<file path="config.mk">
export PLATFORM = asap7
export DESIGN_NAME = multicycle_ctrl
export DESIGN_NICKNAME = d
export VERILOG_FILES = /design/src/rtl/rv_pkg.sv /design/src/rtl/alu_dec.sv /design/src/rtl/multicycle_ctrl.sv
export SDC_FILE = /design/constraint.sdc
export NUM_CORES = 1
export LEC_CHECK = 0
export ABC_AREA = 1
export ABC_CLOCK_PERIOD_IN_PS = 851
export BUFFER_PORTS_ARGS = -buffer_cell BUFx4_ASAP7_75t_R
export CAP_MARGIN = 10
export CELL_PAD_IN_SITES_DETAIL_PLACEMENT = 1
export CELL_PAD_IN_SITES_GLOBAL_PLACEMENT = 1
export CORE_ASPECT_RATIO = 1.5
export CORE_MARGIN = 1
export CORE_UTILIZATION = 38
export CORNER = WC
export CTS_CLUSTER_DIAMETER = 40
export DETAILED_ROUTE_END_ITERATION = 6
export HOLD_SLACK_MARGIN = 3.0
export PLACE_DENSITY_LB_ADDON = 0.1
export SLEW_MARGIN = 5
export SYNTH_ARGS = -nofsm -noshare
export SYNTH_HDL_FRONTEND = slang
export SYNTH_SLANG_ARGS = --single-unit
</file>
<file path="constraint.sdc">
# times in ps, capacitances in fF
create_clock -name clk -period 851 [get_ports clk]
set_clock_uncertainty 5 [all_clocks]
set_input_delay 42.55 -clock clk [delete_from_list [all_inputs] [get_ports clk]]
set_output_delay 42.55 -clock clk [all_outputs]
set_load 0.5 [all_outputs]
</file>
<file path="src/rtl/rv_pkg.sv">
// Shared RV32I control definitions: opcodes, controller states, ALU op codes
// and datapath mux encodings.
package rv_pkg;

  localparam logic [6:0] OP_R      = 7'b0110011;
  localparam logic [6:0] OP_I      = 7'b0010011;
  localparam logic [6:0] OP_LOAD   = 7'b0000011;
  localparam logic [6:0] OP_STORE  = 7'b0100011;
  localparam logic [6:0] OP_BRANCH = 7'b1100011;
  localparam logic [6:0] OP_JAL    = 7'b1101111;
  localparam logic [6:0] OP_JALR   = 7'b1100111;
  localparam logic [6:0] OP_LUI    = 7'b0110111;
  localparam logic [6:0] OP_AUIPC  = 7'b0010111;

  localparam logic [31:0] INSTR_NOP = 32'h0000_0013;

  typedef enum logic [3:0] {
    FETCH, DECODE, EXEC_R, EXEC_I, MEMADR, MEMRD, MEMWB, MEMWR,
    BRANCH, JAL, JALR, LUI, AUIPC, ALUWB, TRAP
  } ctrl_state_t;

  // Which flavour of ALU control the current state wants.
  typedef enum logic [2:0] {
    ALU_CLS_NONE, ALU_CLS_ADD, ALU_CLS_R, ALU_CLS_I, ALU_CLS_BR
  } alu_cls_t;

  localparam logic [2:0] ALU_ADD  = 3'b000;
  localparam logic [2:0] ALU_SLL  = 3'b001;
  localparam logic [2:0] ALU_SLT  = 3'b010;
  localparam logic [2:0] ALU_SLTU = 3'b011;
  localparam logic [2:0] ALU_XOR  = 3'b100;
  localparam logic [2:0] ALU_SRL  = 3'b101;
  localparam logic [2:0] ALU_OR   = 3'b110;
  localparam logic [2:0] ALU_AND  = 3'b111;

  localparam logic [1:0] SRCA_RS1   = 2'd0;
  localparam logic [1:0] SRCA_PC    = 2'd1;
  localparam logic [1:0] SRCA_OLDPC = 2'd2;
  localparam logic [1:0] SRCA_ZERO  = 2'd3;

  localparam logic [1:0] SRCB_RS2  = 2'd0;
  localparam logic [1:0] SRCB_IMM  = 2'd1;
  localparam logic [1:0] SRCB_FOUR = 2'd2;

  localparam logic [2:0] IMM_I = 3'd0;
  localparam logic [2:0] IMM_S = 3'd1;
  localparam logic [2:0] IMM_B = 3'd2;
  localparam logic [2:0] IMM_U = 3'd3;
  localparam logic [2:0] IMM_J = 3'd4;

  localparam logic [1:0] RES_ALUOUT = 2'd0;
  localparam logic [1:0] RES_MEM    = 2'd1;
  localparam logic [1:0] RES_ALU    = 2'd2;

  // funct3 010/011 are not defined for conditional branches.
  function automatic logic branch_f3_ok(input logic [2:0] f3);
    return f3[2:1] != 2'b01;
  endfunction

endpackage

</file>
<file path="src/rtl/alu_dec.sv">
// Combinational ALU control decode: {state class, funct3, instr[30]} to the
// ALU's aluCntrl/useF7/inv/loadStore inputs.
module alu_dec
  import rv_pkg::*;
(
  input  alu_cls_t   cls,
  input  logic [2:0] funct3,
  input  logic       bit30,
  output logic [2:0] aluCntrl,
  output logic       useF7,
  output logic       inv,
  output logic       loadStore
);

  always_comb begin
    aluCntrl  = ALU_ADD;
    useF7     = 1'b0;
    inv       = 1'b0;
    loadStore = 1'b0;
    case (cls)
      ALU_CLS_ADD: loadStore = 1'b1;
      ALU_CLS_R: begin
        aluCntrl = funct3;
        useF7    = bit30 && (funct3 == ALU_ADD || funct3 == ALU_SRL);
      end
      ALU_CLS_I: begin
        // Only SRAI uses bit 30; for ADDI it is just an immediate bit.
        aluCntrl = funct3;
        useF7    = bit30 && (funct3 == ALU_SRL);
      end
      ALU_CLS_BR: begin
        case (funct3)
          3'b000: useF7 = 1'b1;
          3'b001: begin useF7 = 1'b1; inv = 1'b1; end
          3'b100: aluCntrl = ALU_SLT;
          3'b101: begin aluCntrl = ALU_SLT; inv = 1'b1; end
          3'b110: aluCntrl = ALU_SLTU;
          3'b111: begin aluCntrl = ALU_SLTU; inv = 1'b1; end
          default: ;
        endcase
      end
      default: ;
    endcase
  end

endmodule

</file>
<file path="src/rtl/multicycle_ctrl.sv">
// Multi-cycle RV32I control FSM: sequences fetch/decode/execute/memory/writeback,
// owns the instruction register and drives the ALU control and datapath strobes.
module multicycle_ctrl
  import rv_pkg::*;
#(
  parameter logic [31:0] RESET_PC = 32'h0000_0000
) (
  input  logic        clk,
  input  logic        rst,
  input  logic [31:0] memRdata,
  input  logic        memReady,
  input  logic        branchFlag,
  output logic        memReq,
  output logic        memWrite,
  output logic [2:0]  aluCntrl,
  output logic        useF7,
  output logic        inv,
  output logic        loadStore,
  output logic [1:0]  srcASel,
  output logic [1:0]  srcBSel,
  output logic [2:0]  immSel,
  output logic [1:0]  resultSel,
  output logic        pcWrite,
  output logic        regWrite,
  output logic [31:0] instr,
  output logic [31:0] pcNext,
  output logic        illegal
);

  ctrl_state_t state_reg, state_next;
  logic [31:0] instr_reg;
  alu_cls_t    alu_cls;
  logic [2:0]  funct3;
  logic        is_store;

  assign instr    = instr_reg;
  assign funct3   = instr_reg[14:12];
  assign is_store = instr_reg[5];

  always_ff @(posedge clk) begin
    if (rst) begin
      state_reg <= FETCH;
      instr_reg <= INSTR_NOP;
    end else begin
      state_reg <= state_next;
      if (state_reg == FETCH && memReady)
        instr_reg <= memRdata;
    end
  end

  always_comb begin
    state_next = state_reg;
    alu_cls    = ALU_CLS_NONE;
    memReq     = 1'b0;
    memWrite   = 1'b0;
    srcASel    = SRCA_RS1;
    srcBSel    = SRCB_RS2;
    immSel     = IMM_I;
    resultSel  = RES_ALUOUT;
    pcWrite    = 1'b0;
    regWrite   = 1'b0;
    pcNext     = 32'h0;
    illegal    = 1'b0;
    case (state_reg)
      FETCH: begin
        memReq    = 1'b1;
        srcASel   = SRCA_PC;
        srcBSel   = SRCB_FOUR;
        alu_cls   = ALU_CLS_ADD;
        resultSel = RES_ALU;
        if (memReady) begin
          pcWrite    = 1'b1;
          state_next = DECODE;
        end
      end
      DECODE: begin
        // Precompute the branch target into the ALU result register.
        srcASel = SRCA_OLDPC;
        srcBSel = SRCB_IMM;
        immSel  = IMM_B;
        alu_cls = ALU_CLS_ADD;
        case (instr_reg[6:0])
          OP_R:              state_next = EXEC_R;
          OP_I:              state_next = EXEC_I;
          OP_LOAD, OP_STORE: state_next = MEMADR;
          OP_BRANCH:         state_next = BRANCH;
          OP_JAL:            state_next = JAL;
          OP_JALR:           state_next = JALR;
          OP_LUI:            state_next = LUI;
          OP_AUIPC:          state_next = AUIPC;
          default:           state_next = TRAP;
        endcase
      end
      EXEC_R: begin
        alu_cls    = ALU_CLS_R;
        state_next = ALUWB;
      end
      EXEC_I: begin
        alu_cls    = ALU_CLS_I;
        srcBSel    = SRCB_IMM;
        state_next = ALUWB;
      end
      MEMADR: begin
        alu_cls    = ALU_CLS_ADD;
        srcBSel    = SRCB_IMM;
        immSel     = is_store ? IMM_S : IMM_I;
        state_next = is_store ? MEMWR : MEMRD;
      end
      MEMRD: begin
        memReq = 1'b1;
        if (memReady) state_next = MEMWB;
      end
      MEMWB: begin
        resultSel  = RES_MEM;
        regWrite   = 1'b1;
        state_next = FETCH;
      end
      MEMWR: begin
        memReq   = 1'b1;
        memWrite = 1'b1;
        if (memReady) state_next = FETCH;
      end
      BRANCH: begin
        if (branch_f3_ok(funct3)) begin
          alu_cls    = ALU_CLS_BR;
          pcWrite    = branchFlag;
          state_next = FETCH;
        end else begin
          state_next = TRAP;
        end
      end
      JAL: begin
        alu_cls    = ALU_CLS_ADD;
        srcASel    = SRCA_OLDPC;
        srcBSel    = SRCB_IMM;
        immSel     = IMM_J;
        pcWrite    = 1'b1;
        regWrite   = 1'b1;
        state_next = FETCH;
      end
      JALR: begin
        alu_cls    = ALU_CLS_ADD;
        srcBSel    = SRCB_IMM;
        pcWrite    = 1'b1;
        regWrite   = 1'b1;
        state_next = FETCH;
      end
      LUI: begin
        alu_cls    = ALU_CLS_ADD;
        srcASel    = SRCA_ZERO;
        srcBSel    = SRCB_IMM;
        immSel     = IMM_U;
        state_next = ALUWB;
      end
      AUIPC: begin
        alu_cls    = ALU_CLS_ADD;
        srcASel    = SRCA_OLDPC;
        srcBSel    = SRCB_IMM;
        immSel     = IMM_U;
        state_next = ALUWB;
      end
      ALUWB: begin
        regWrite   = 1'b1;
        resultSel  = RES_ALUOUT;
        state_next = FETCH;
      end
      TRAP: illegal = 1'b1;
      default: state_next = FETCH;
    endcase
    // Reset overrides everything, including a pending memory handshake.
    if (rst) begin
      state_next = FETCH;
      alu_cls    = ALU_CLS_NONE;
      memReq     = 1'b0;
      memWrite   = 1'b0;
      srcASel    = SRCA_RS1;
      srcBSel    = SRCB_RS2;
      immSel     = IMM_I;
      resultSel  = RES_ALUOUT;
      pcWrite    = 1'b0;
      regWrite   = 1'b0;
      illegal    = 1'b0;
      pcNext     = RESET_PC;
    end
  end

  alu_dec u_alu_dec (
    .cls       (alu_cls),
    .funct3    (funct3),
    .bit30     (instr_reg[30]),
    .aluCntrl  (aluCntrl),
    .useF7     (useF7),
    .inv       (inv),
    .loadStore (loadStore)
  );

endmodule

</file>
==> results of run 1 <==
kinds of logic after synthesis:
group | share of synthesized area
buffers and inverters | 0.201
AO/OA/AOI/OAI | 0.296
flip-flops | 0.310
AND/OR/NAND/NOR | 0.192
other | 0.00129
power groups by stage:
stage / clock network [mW] / registers, mW / logic [mW]
finish: 0.0245 / 0.0778 / 0.141
global route: 0.0264 / 0.0789 / 0.150
CTS: 0.0252 / 0.0779 / 0.143
detailed placement: 0 / 0.0797 / 0.140
global placement: 0 / 0.0794 / 0.140
floorplan: 0 / 0.0753 / 0.117
timing repair:
action | CTS | global route
hold endpoints to repair | 29 | 0
setup buffers | 0 | 0
gates resized for setup | 0 | 0
hold buffers | 29 | 0
worst max-delay path by stage:
stage	slack, ps	cells past startpoint	startpoint	to
final	319	7	state_reg[2]	useF7
after global routing	297	7	state_reg[2]	useF7
after CTS	316	7	state_reg[2]	useF7
after detailed placement	411	7	state_reg[2]	useF7
after global placement	417	7	state_reg[2]	useF7
after floorplan	478	6	state_reg[3]	aluCntrl[0]
through the flow:
| step | total power, mW | std cells |
|---|---|---|
| 3_5_place_dp | 0.220 | 448 |
| 2_1_floorplan | 0.193 | 328 |
| 5_1_grt | 0.255 | 484 |
| 6_report | 0.243 | 484 |
| 4_1_cts | 0.246 | 484 |
| 3_3_place_gp | 0.219 | 448 |
area by class of cell:
| class | instances | area, µm² |
|---|---|---|
| Fill cell | 683 | 42.3 |
| Clock buffer | 7 | 0.744 |
| Timing Repair Buffer | 116 | 11.0 |
| Multi-Input combinational cell | 165 | 16.5 |
| Tap cell | 84 | 2.45 |
| Tie cell | 32 | 1.40 |
| Sequential cell | 36 | 10.5 |
| Inverter | 44 | 2.10 |
placed cells by master, fill, tap and decap left out, drive strengths merged:
cell type  Yosys  layout
NOR3           2       2
AO32           2       2
BUF           51     123
OA21          63      63
AND3           6       6
AND4           1       1
AO21          15      15
INV           44      44
NAND2         19      19
AOI22          2       2
OAI21          6       6
AND2          10      10
NAND3          4       4
NOR2          20      20
AOI21          9       9
OR3            6       6
TIELO          1      32
DFFHQN        36      36
layer usage:
layer	GRT usage	wire length (µm)	vias to the layer above
M1	-	-	1090
M4	0.0378	68	60
M2	0.141	288	1361
M3	0.164	397	162
M6	0	0	0
M7	0	0	-
M5	0.0350	49	0
==> metrics.txt, run 1 <==
Sink Count 36; DR iter-0 viols between 40 and 50; Setup crit end kind output port; DRC Markers 0; CTS tree done; wire length per cell roughly 1.7 µm; CP Launch Type flop; antenna cells 0; clock power share 0.101; top cells by area, synth DFFHQNx1, OA21x2, BUFx2; R2R setup slack between 400 and 500 ps; hold path start rst; worst reg-to-reg path cell count 4; slowest CP cell DFFHQNx1; asr flop ratio synth 0; CTS Root Cell BUFx4; Synth area leader DFFHQNx1; Critical Path AT just under 500 ps; synthesized instance count slightly below 300; share of layout cells above drive strength 1 0.520; Synth Register Bits 36; WHS Path Cells 2; Core Util, Final 0.514; max-slew violations 0; Die Wd roughly 9.7 µm; most common cell in the synthesized netlist OA21x2; CP Class reg2out; placed inst area approximately 42 µm²; CTS clock-pin slew for the worst setup and hold paths 33 ps; 1st-pass router iterations 2; syn_area_per_cell roughly 0.11 µm²; GPL Wtd Cong 0.582; CP max stage delay 131 ps; synthesized cell area around 34 µm²; worst hold path type in2reg; CTS Buffer Depth 2; Global Route Usage Sum 0.0775; Total Wirelength 804 µm; RSZ-0062 raised after global routing false; Final Setup Violations 0; Post-synth top cells OA21x2, BUFx2, DFFHQNx1, INVx1, NOR2x1; Port-buffer cells 87; power share of the sequential group 0.320; Final WS setup 319 ps; DIE AREA 132 µm²; Layout area overhead 32.0%; FF-to-FF Start state_reg[1]; largest net degree at the start of global routing 39; Worst R2R End instr[18]; post-route cell area about 45 µm²; die height 13.6 µm; crit path time final 532 ps; Rel. slew slack 0.363; Post-DRT Antenna Nets 0; CP Max Fanout 9; Clock Latency Late Sink about 80 ps; Synth cell types 23; first-pass GRT wire length between 1000 and 1500 µm; Post-Route Setup TNS 0 ps; critical-path cell list INVx2 > OR3x1 > NOR2x1 > AND3x1 > OAI21x1 > AOI21x1 > BUFx4; status finished clean; Internal 154 µW; fin crit share 0.625; Final #Nets between 400 and 500; dpl ws approximately 410 ps; Crit path buffers/inverters 2; max_cap viols 0; CP required ~800 ps; Seq/Total Area, Yosys 0.310; Top delay family on crit path simple AND/OR/NAND/NOR gates; Static Leak 633 nW; htree depth 2; Main synth FF type DFFHQNx1; vias in the first global route around 2800; Rows 42; max frequency 1.88 GHz; vias per std cell 5.52; Final Hold Fails 0; yosys warns 1; net load switching power just under 90 µW; Congestion Overflow GR 0; Switching Fraction 0.366; worst-margin pin slew approximately 200 ps; Post-DP HPWL 608 µm; CTS Buf Count 5; Power Density between 5000 and 6000 mW/mm²; starting density of the core 0.390; Worst VDD drop 0.00147 V; Top Ports 120; total vias in the final route 2673; Core Box Area 87.0 µm²; Synth top area share 0.310; Hold Worst Slack just over 7 ps; Comb power frac 0.579; max FFs per register 32; Hold EP state_reg[3]
(Power assumes the default switching activity.)
==> run 2, diff against run 1 <==
Settings changed: ABC_CLOCK_PERIOD_IN_PS 851 to 550, CORE_UTILIZATION 38 to 36.
Clock period 851 ps to 550 ps, I/O delays scaled along.
==> metrics.txt, run 2 (synthesized netlist as in run 1, its figures left out) <==
Rel. slew slack 0.461; wire length per cell roughly 1.7 µm; Core Util, Final 0.491; CTS clock-pin slew for the worst setup and hold paths 32 ps; commonest non-fill, non-tap cells in the layout BUFx4, OA21x2, DFFHQNx1; worst hold path type in2reg; Die Wd about 9.9 µm; starting density of the core 0.370; Final Setup Violations 0; total vias in the final route between 2000 and 3000; # Post-CTS Setup Buffers 0; Global Route Usage Sum 0.0732; Post-DRT Antenna Nets 0; M2 GRT Util 0.135; max FFs per register 32; largest net degree at the start of global routing 35; CTS Root Cell BUFx4; most common cell after layout, fill and taps aside BUFx4; vias in the first global route 2720; Post-Route Setup TNS 0 ps; Clock Latency Late Sink between 70 and 80 ps; DRC Markers 0; Total Wirelength 817 µm; CP Launch Type flop; CTS Buf Count 5; Final #Nets 438; CTS Buffer Depth 2; status finished clean; max frequency a little under 2 GHz; Hold Worst Slack a little under 10 ps; RSZ-0062 raised after global routing false; Port-buffer cells 87; Switching Fraction 0.364; Setup crit end kind output port; Top Ports 120; Congestion Overflow GR 0; CP Class reg2out; fin crit share 0.932; DR iter-0 viols 36; first-pass GRT wire length 1270 µm; htree depth 2; share of layout cells above drive strength 1 0.525; Critical Path AT approximately 480 ps; Comb power frac 0.576; Core Box Area 91.5 µm²; Internal approximately 240 µW; Tot Pwr about 380 µW; vias per std cell around 5.4; worst-margin pin slew 173 ps; power share of the sequential group 0.319; Power Density approximately 8400 mW/mm²; CP required between 500 and 600 ps; Post-DP HPWL 618 µm; antenna cells 0; CTS tree done; grt peak-use layer M3; 1st-pass router iterations 2; crit path time final roughly 510 ps; max-slew violations 0; DIE AREA between 100 and 150 µm²; Rows 43; clock power share 0.105; Layout area overhead 32.8%; GPL Wtd Cong between 0.5 and 0.6; Static Leak 637 nW; CP Max Fanout 7; Sink Count 36; Worst VDD drop around 0.0026 V; net load switching power between 100 and 150 µW; M4 GRT Util 0.0339; die height roughly 14 µm; max_cap viols 0; M3 Use GR 0.150; Final Hold Fails 0
## run 2: changes by cell type in the layout (fill, tap and decap cells not counted)
cell and change:
BUFx4f -2, DFFHQNx2 +1, BUFx10 +1, DFFHQNx1 -1, BUFx2 +3
## run 2: layout make-up
type | count | area (µm²)
tie cells | 32 | 1.40
clock buffers | 7 | 0.787
multi-input cells | 165 | 16.5
fillers | 712 | 46.6
repair buffers | 118 | 11.1
inverters | 44 | 2.10
flip-flops and latches | 36 | 10.5
well taps | 86 | 2.51
## run 2: critical path: stages (launching register included)
cell and delay, ps:
DFFHQNx1 122, INVx2 45, OR3x1 73, NOR2x1 39, AND3x1 47, OAI21x1 18, AOI21x1 20, BUFx4 36
## run 2: metal layers
metal	vias up	wire, µm	share of wire
M4	59	76	0.093
M2	1347	290	0.35
M3	144	395	0.48
M1	1094	-	-
M6	0	0	0
M7	-	0	0
M5	0	54	0.066
## run 2: per-stage QoR
stage	cell area (µm²)	setup WS (ps)	std cells
3_5_place_dp	42.0	115	451
2_1_floorplan	35.2	190	328
5_1_grt	45.0	11.5	488
3_3_place_gp	42.0	112	451
6_report	45.0	37.5	488
4_1_cts	45.0	21.3	488
## run 2: repair_timing
item	CTS	global route
hold buffers	30	0
endpoints found under the setup margin	0	1
gates resized for setup	0	1
hold endpoints to repair	30	0
## run 2: path summary, 6_finish.rpt
check,startpoint,endpoint,slack (ps),cells after the start
worst min register to register,instr[4],instr[4],103,2
worst max-delay path,state_reg[3],useF7,37,7
worst min-delay path,memRdata[1],instr[1],10,3
worst max register to register,state_reg[0],instr[21],128,4
## run 2: power by group through the flow
| stage | Sequential (mW) | Clock, mW | Combinational [mW] |
|---|---|---|---|
| floorplan | 0.116 | 0 | 0.181 |
| global placement | 0.123 | 0 | 0.216 |
| detailed placement | 0.123 | 0 | 0.217 |
| CTS | 0.120 | 0.0408 | 0.221 |
| global route | 0.122 | 0.0430 | 0.232 |
| finish | 0.121 | 0.0397 | 0.218 |
==> run 3, diff against run 2 <==
--- a/config.mk
+++ b/config.mk
@@ -13,5 +13,4 @@
 export CELL_PAD_IN_SITES_GLOBAL_PLACEMENT = 1
 export CORE_ASPECT_RATIO = 1.5
-export CORE_MARGIN = 1
 export CORE_UTILIZATION = 36
 export CORNER = WC
--- a/constraint.sdc
+++ b/constraint.sdc
@@ -4,3 +4,3 @@
 set_input_delay 27.5 -clock clk [delete_from_list [all_inputs] [get_ports clk]]
 set_output_delay 27.5 -clock clk [all_outputs]
-set_load 0.5 [all_outputs]
+set_load 10 [all_outputs]
==> metrics.txt, run 3 (synthesized netlist as in run 1, its figures left out) <==
Die Wd ~9.9 µm; Sink Count 36; CTS clock-pin slew for the worst setup and hold paths between 30 and 40 ps; max-slew violations 0; status finished clean; area of the multi-input gates between 15 and 20 µm²; placed cells 451; Hold Worst Slack 11.0 ps; DR top layer M5; M2 Routed Length about 290 µm; Power Density 11100 mW/mm²; Final Hold Fails 0; Post-DRT Antenna Nets 0; CP Max Fanout 7; max frequency ~1.9 GHz; Worst VDD drop ~0.0030 V; commonest non-fill, non-tap cells in the layout BUFx4, OA21x2, DFFHQNx1; vias in the first global route 2793; Layout area overhead 34.2%; Core Box Area about 90 µm²; total vias in the final route about 2700; Global Route Usage Sum 0.0736; max_cap viols 0; first-pass GRT wire length approximately 1300 µm; Rel. slew slack 0.560; crit path time final 527 ps; worst hold path type in2reg; DIE AREA between 100 and 150 µm²; CTS Buf Count 5; Post-DP HPWL between 600 and 700 µm; Congestion Overflow GR 0; CP Class reg2out; Final Setup Violations 0; Switching Fraction 0.498; clock power share 0.103; DR WL M4 between 70 and 80 µm; vias per std cell 5.40; non-filler cells in the finished layout approximately 490; Post-Route Setup TNS 0 ps; Total Wirelength just over 800 µm; DRC Markers 0; htree depth 2; most common cell after layout, fill and taps aside BUFx4; starting density of the core 0.370; net load switching power 251 µW; wire length per cell around 1.7 µm; CTS Root Cell BUFx4; CTS tree done; RSZ-0062 raised after global routing false; DR iter-0 viols between 40 and 50; Static Leak between 600 and 700 nW; CTS Buffer Depth 2; worst-margin pin slew between 100 and 150 ps; post-route cell area 45.5 µm²; Fillers ~700; Comb power frac 0.659; Rows 43; Top Ports 120; Critical Path AT ~490 ps; antenna cells 0; GPL Wtd Cong around 0.56; Clock Latency Late Sink slightly below 80 ps; M3 WL roughly 410 µm; die height 13.9 µm; largest net degree at the start of global routing 35; fin crit share 0.958; CP required 518 ps; placed inst area roughly 42 µm²; Internal around 250 µW; Reg area about 11 µm²; CP Launch Type flop; Port-buffer cells 87; max FFs per register 32; power share of the sequential group 0.239; Final #Nets 440; share of layout cells above drive strength 1 0.528; Setup crit end kind output port; 1st-pass router iterations 3
==> run 3: power groups by stage <==
stage          sequential (mW)  clock [mW]  combinational [mW]
2_1_floorplan            0.116           0               0.295
6_report                 0.120      0.0519               0.332
4_1_cts                  0.120      0.0530               0.335
5_1_grt                  0.122      0.0557               0.346
3_5_place_dp             0.123           0               0.332
3_3_place_gp             0.123           0               0.331
==> run 3: area by class of cell <==
cell class,count,area share
inverters,44,0.0462
flip-flops and latches,36,0.231
clock buffers,8,0.0250
well taps,86,0.0552
tie cells,32,0.0308
repair buffers,120,0.248
multi-input cells,165,0.363
==> run 3: per-stage QoR <==
stage               setup WS, ps  power [mW]  utilization
floorplan                    132       0.411            -
global placement             112       0.453        0.459
detailed placement           105       0.455        0.459
CTS                         10.5       0.509        0.495
global route                1.73       0.523        0.497
finish                      23.0       0.505        0.497
==> run 3: repair_timing <==
| item | in CTS | in global routing |
|---|---|---|
| endpoints found under the hold margin | 30 | 2 |
| setup endpoints to repair | 0 | 1 |
| setup buffers | 0 | 0 |
| hold buffers | 30 | 2 |
| gates resized for setup | 0 | 1 |
==> run 3: critical path, cell delays in order, from the launching register on <==
cell,delay (ps)
DFFHQNx1,119
INVx2,43
OR3x1,72
NOR2x1,40
AND3x1,47
OAI21x1,18
AOI21x1,20
BUFx4,53
==> run 3: final timing paths <==
path           startpoint  slack [ps]        to  cells past startpoint
max          state_reg[3]          23     useF7                      7
min           memRdata[0]          11  instr[0]                      3
max reg2reg  state_reg[1]         126  instr[3]                      4
min reg2reg      instr[4]         104  instr[4]                      2
==> run 3: per-layer routing <==
metal / vias to the layer above / global-route usage
M1: 1099 / -
M2: 1354 / 0.133
M3: 143 / 0.156
M4: 55 / 0.0351
M5: 0 / 0.0339
M6: 0 / 0
M7: - / 0
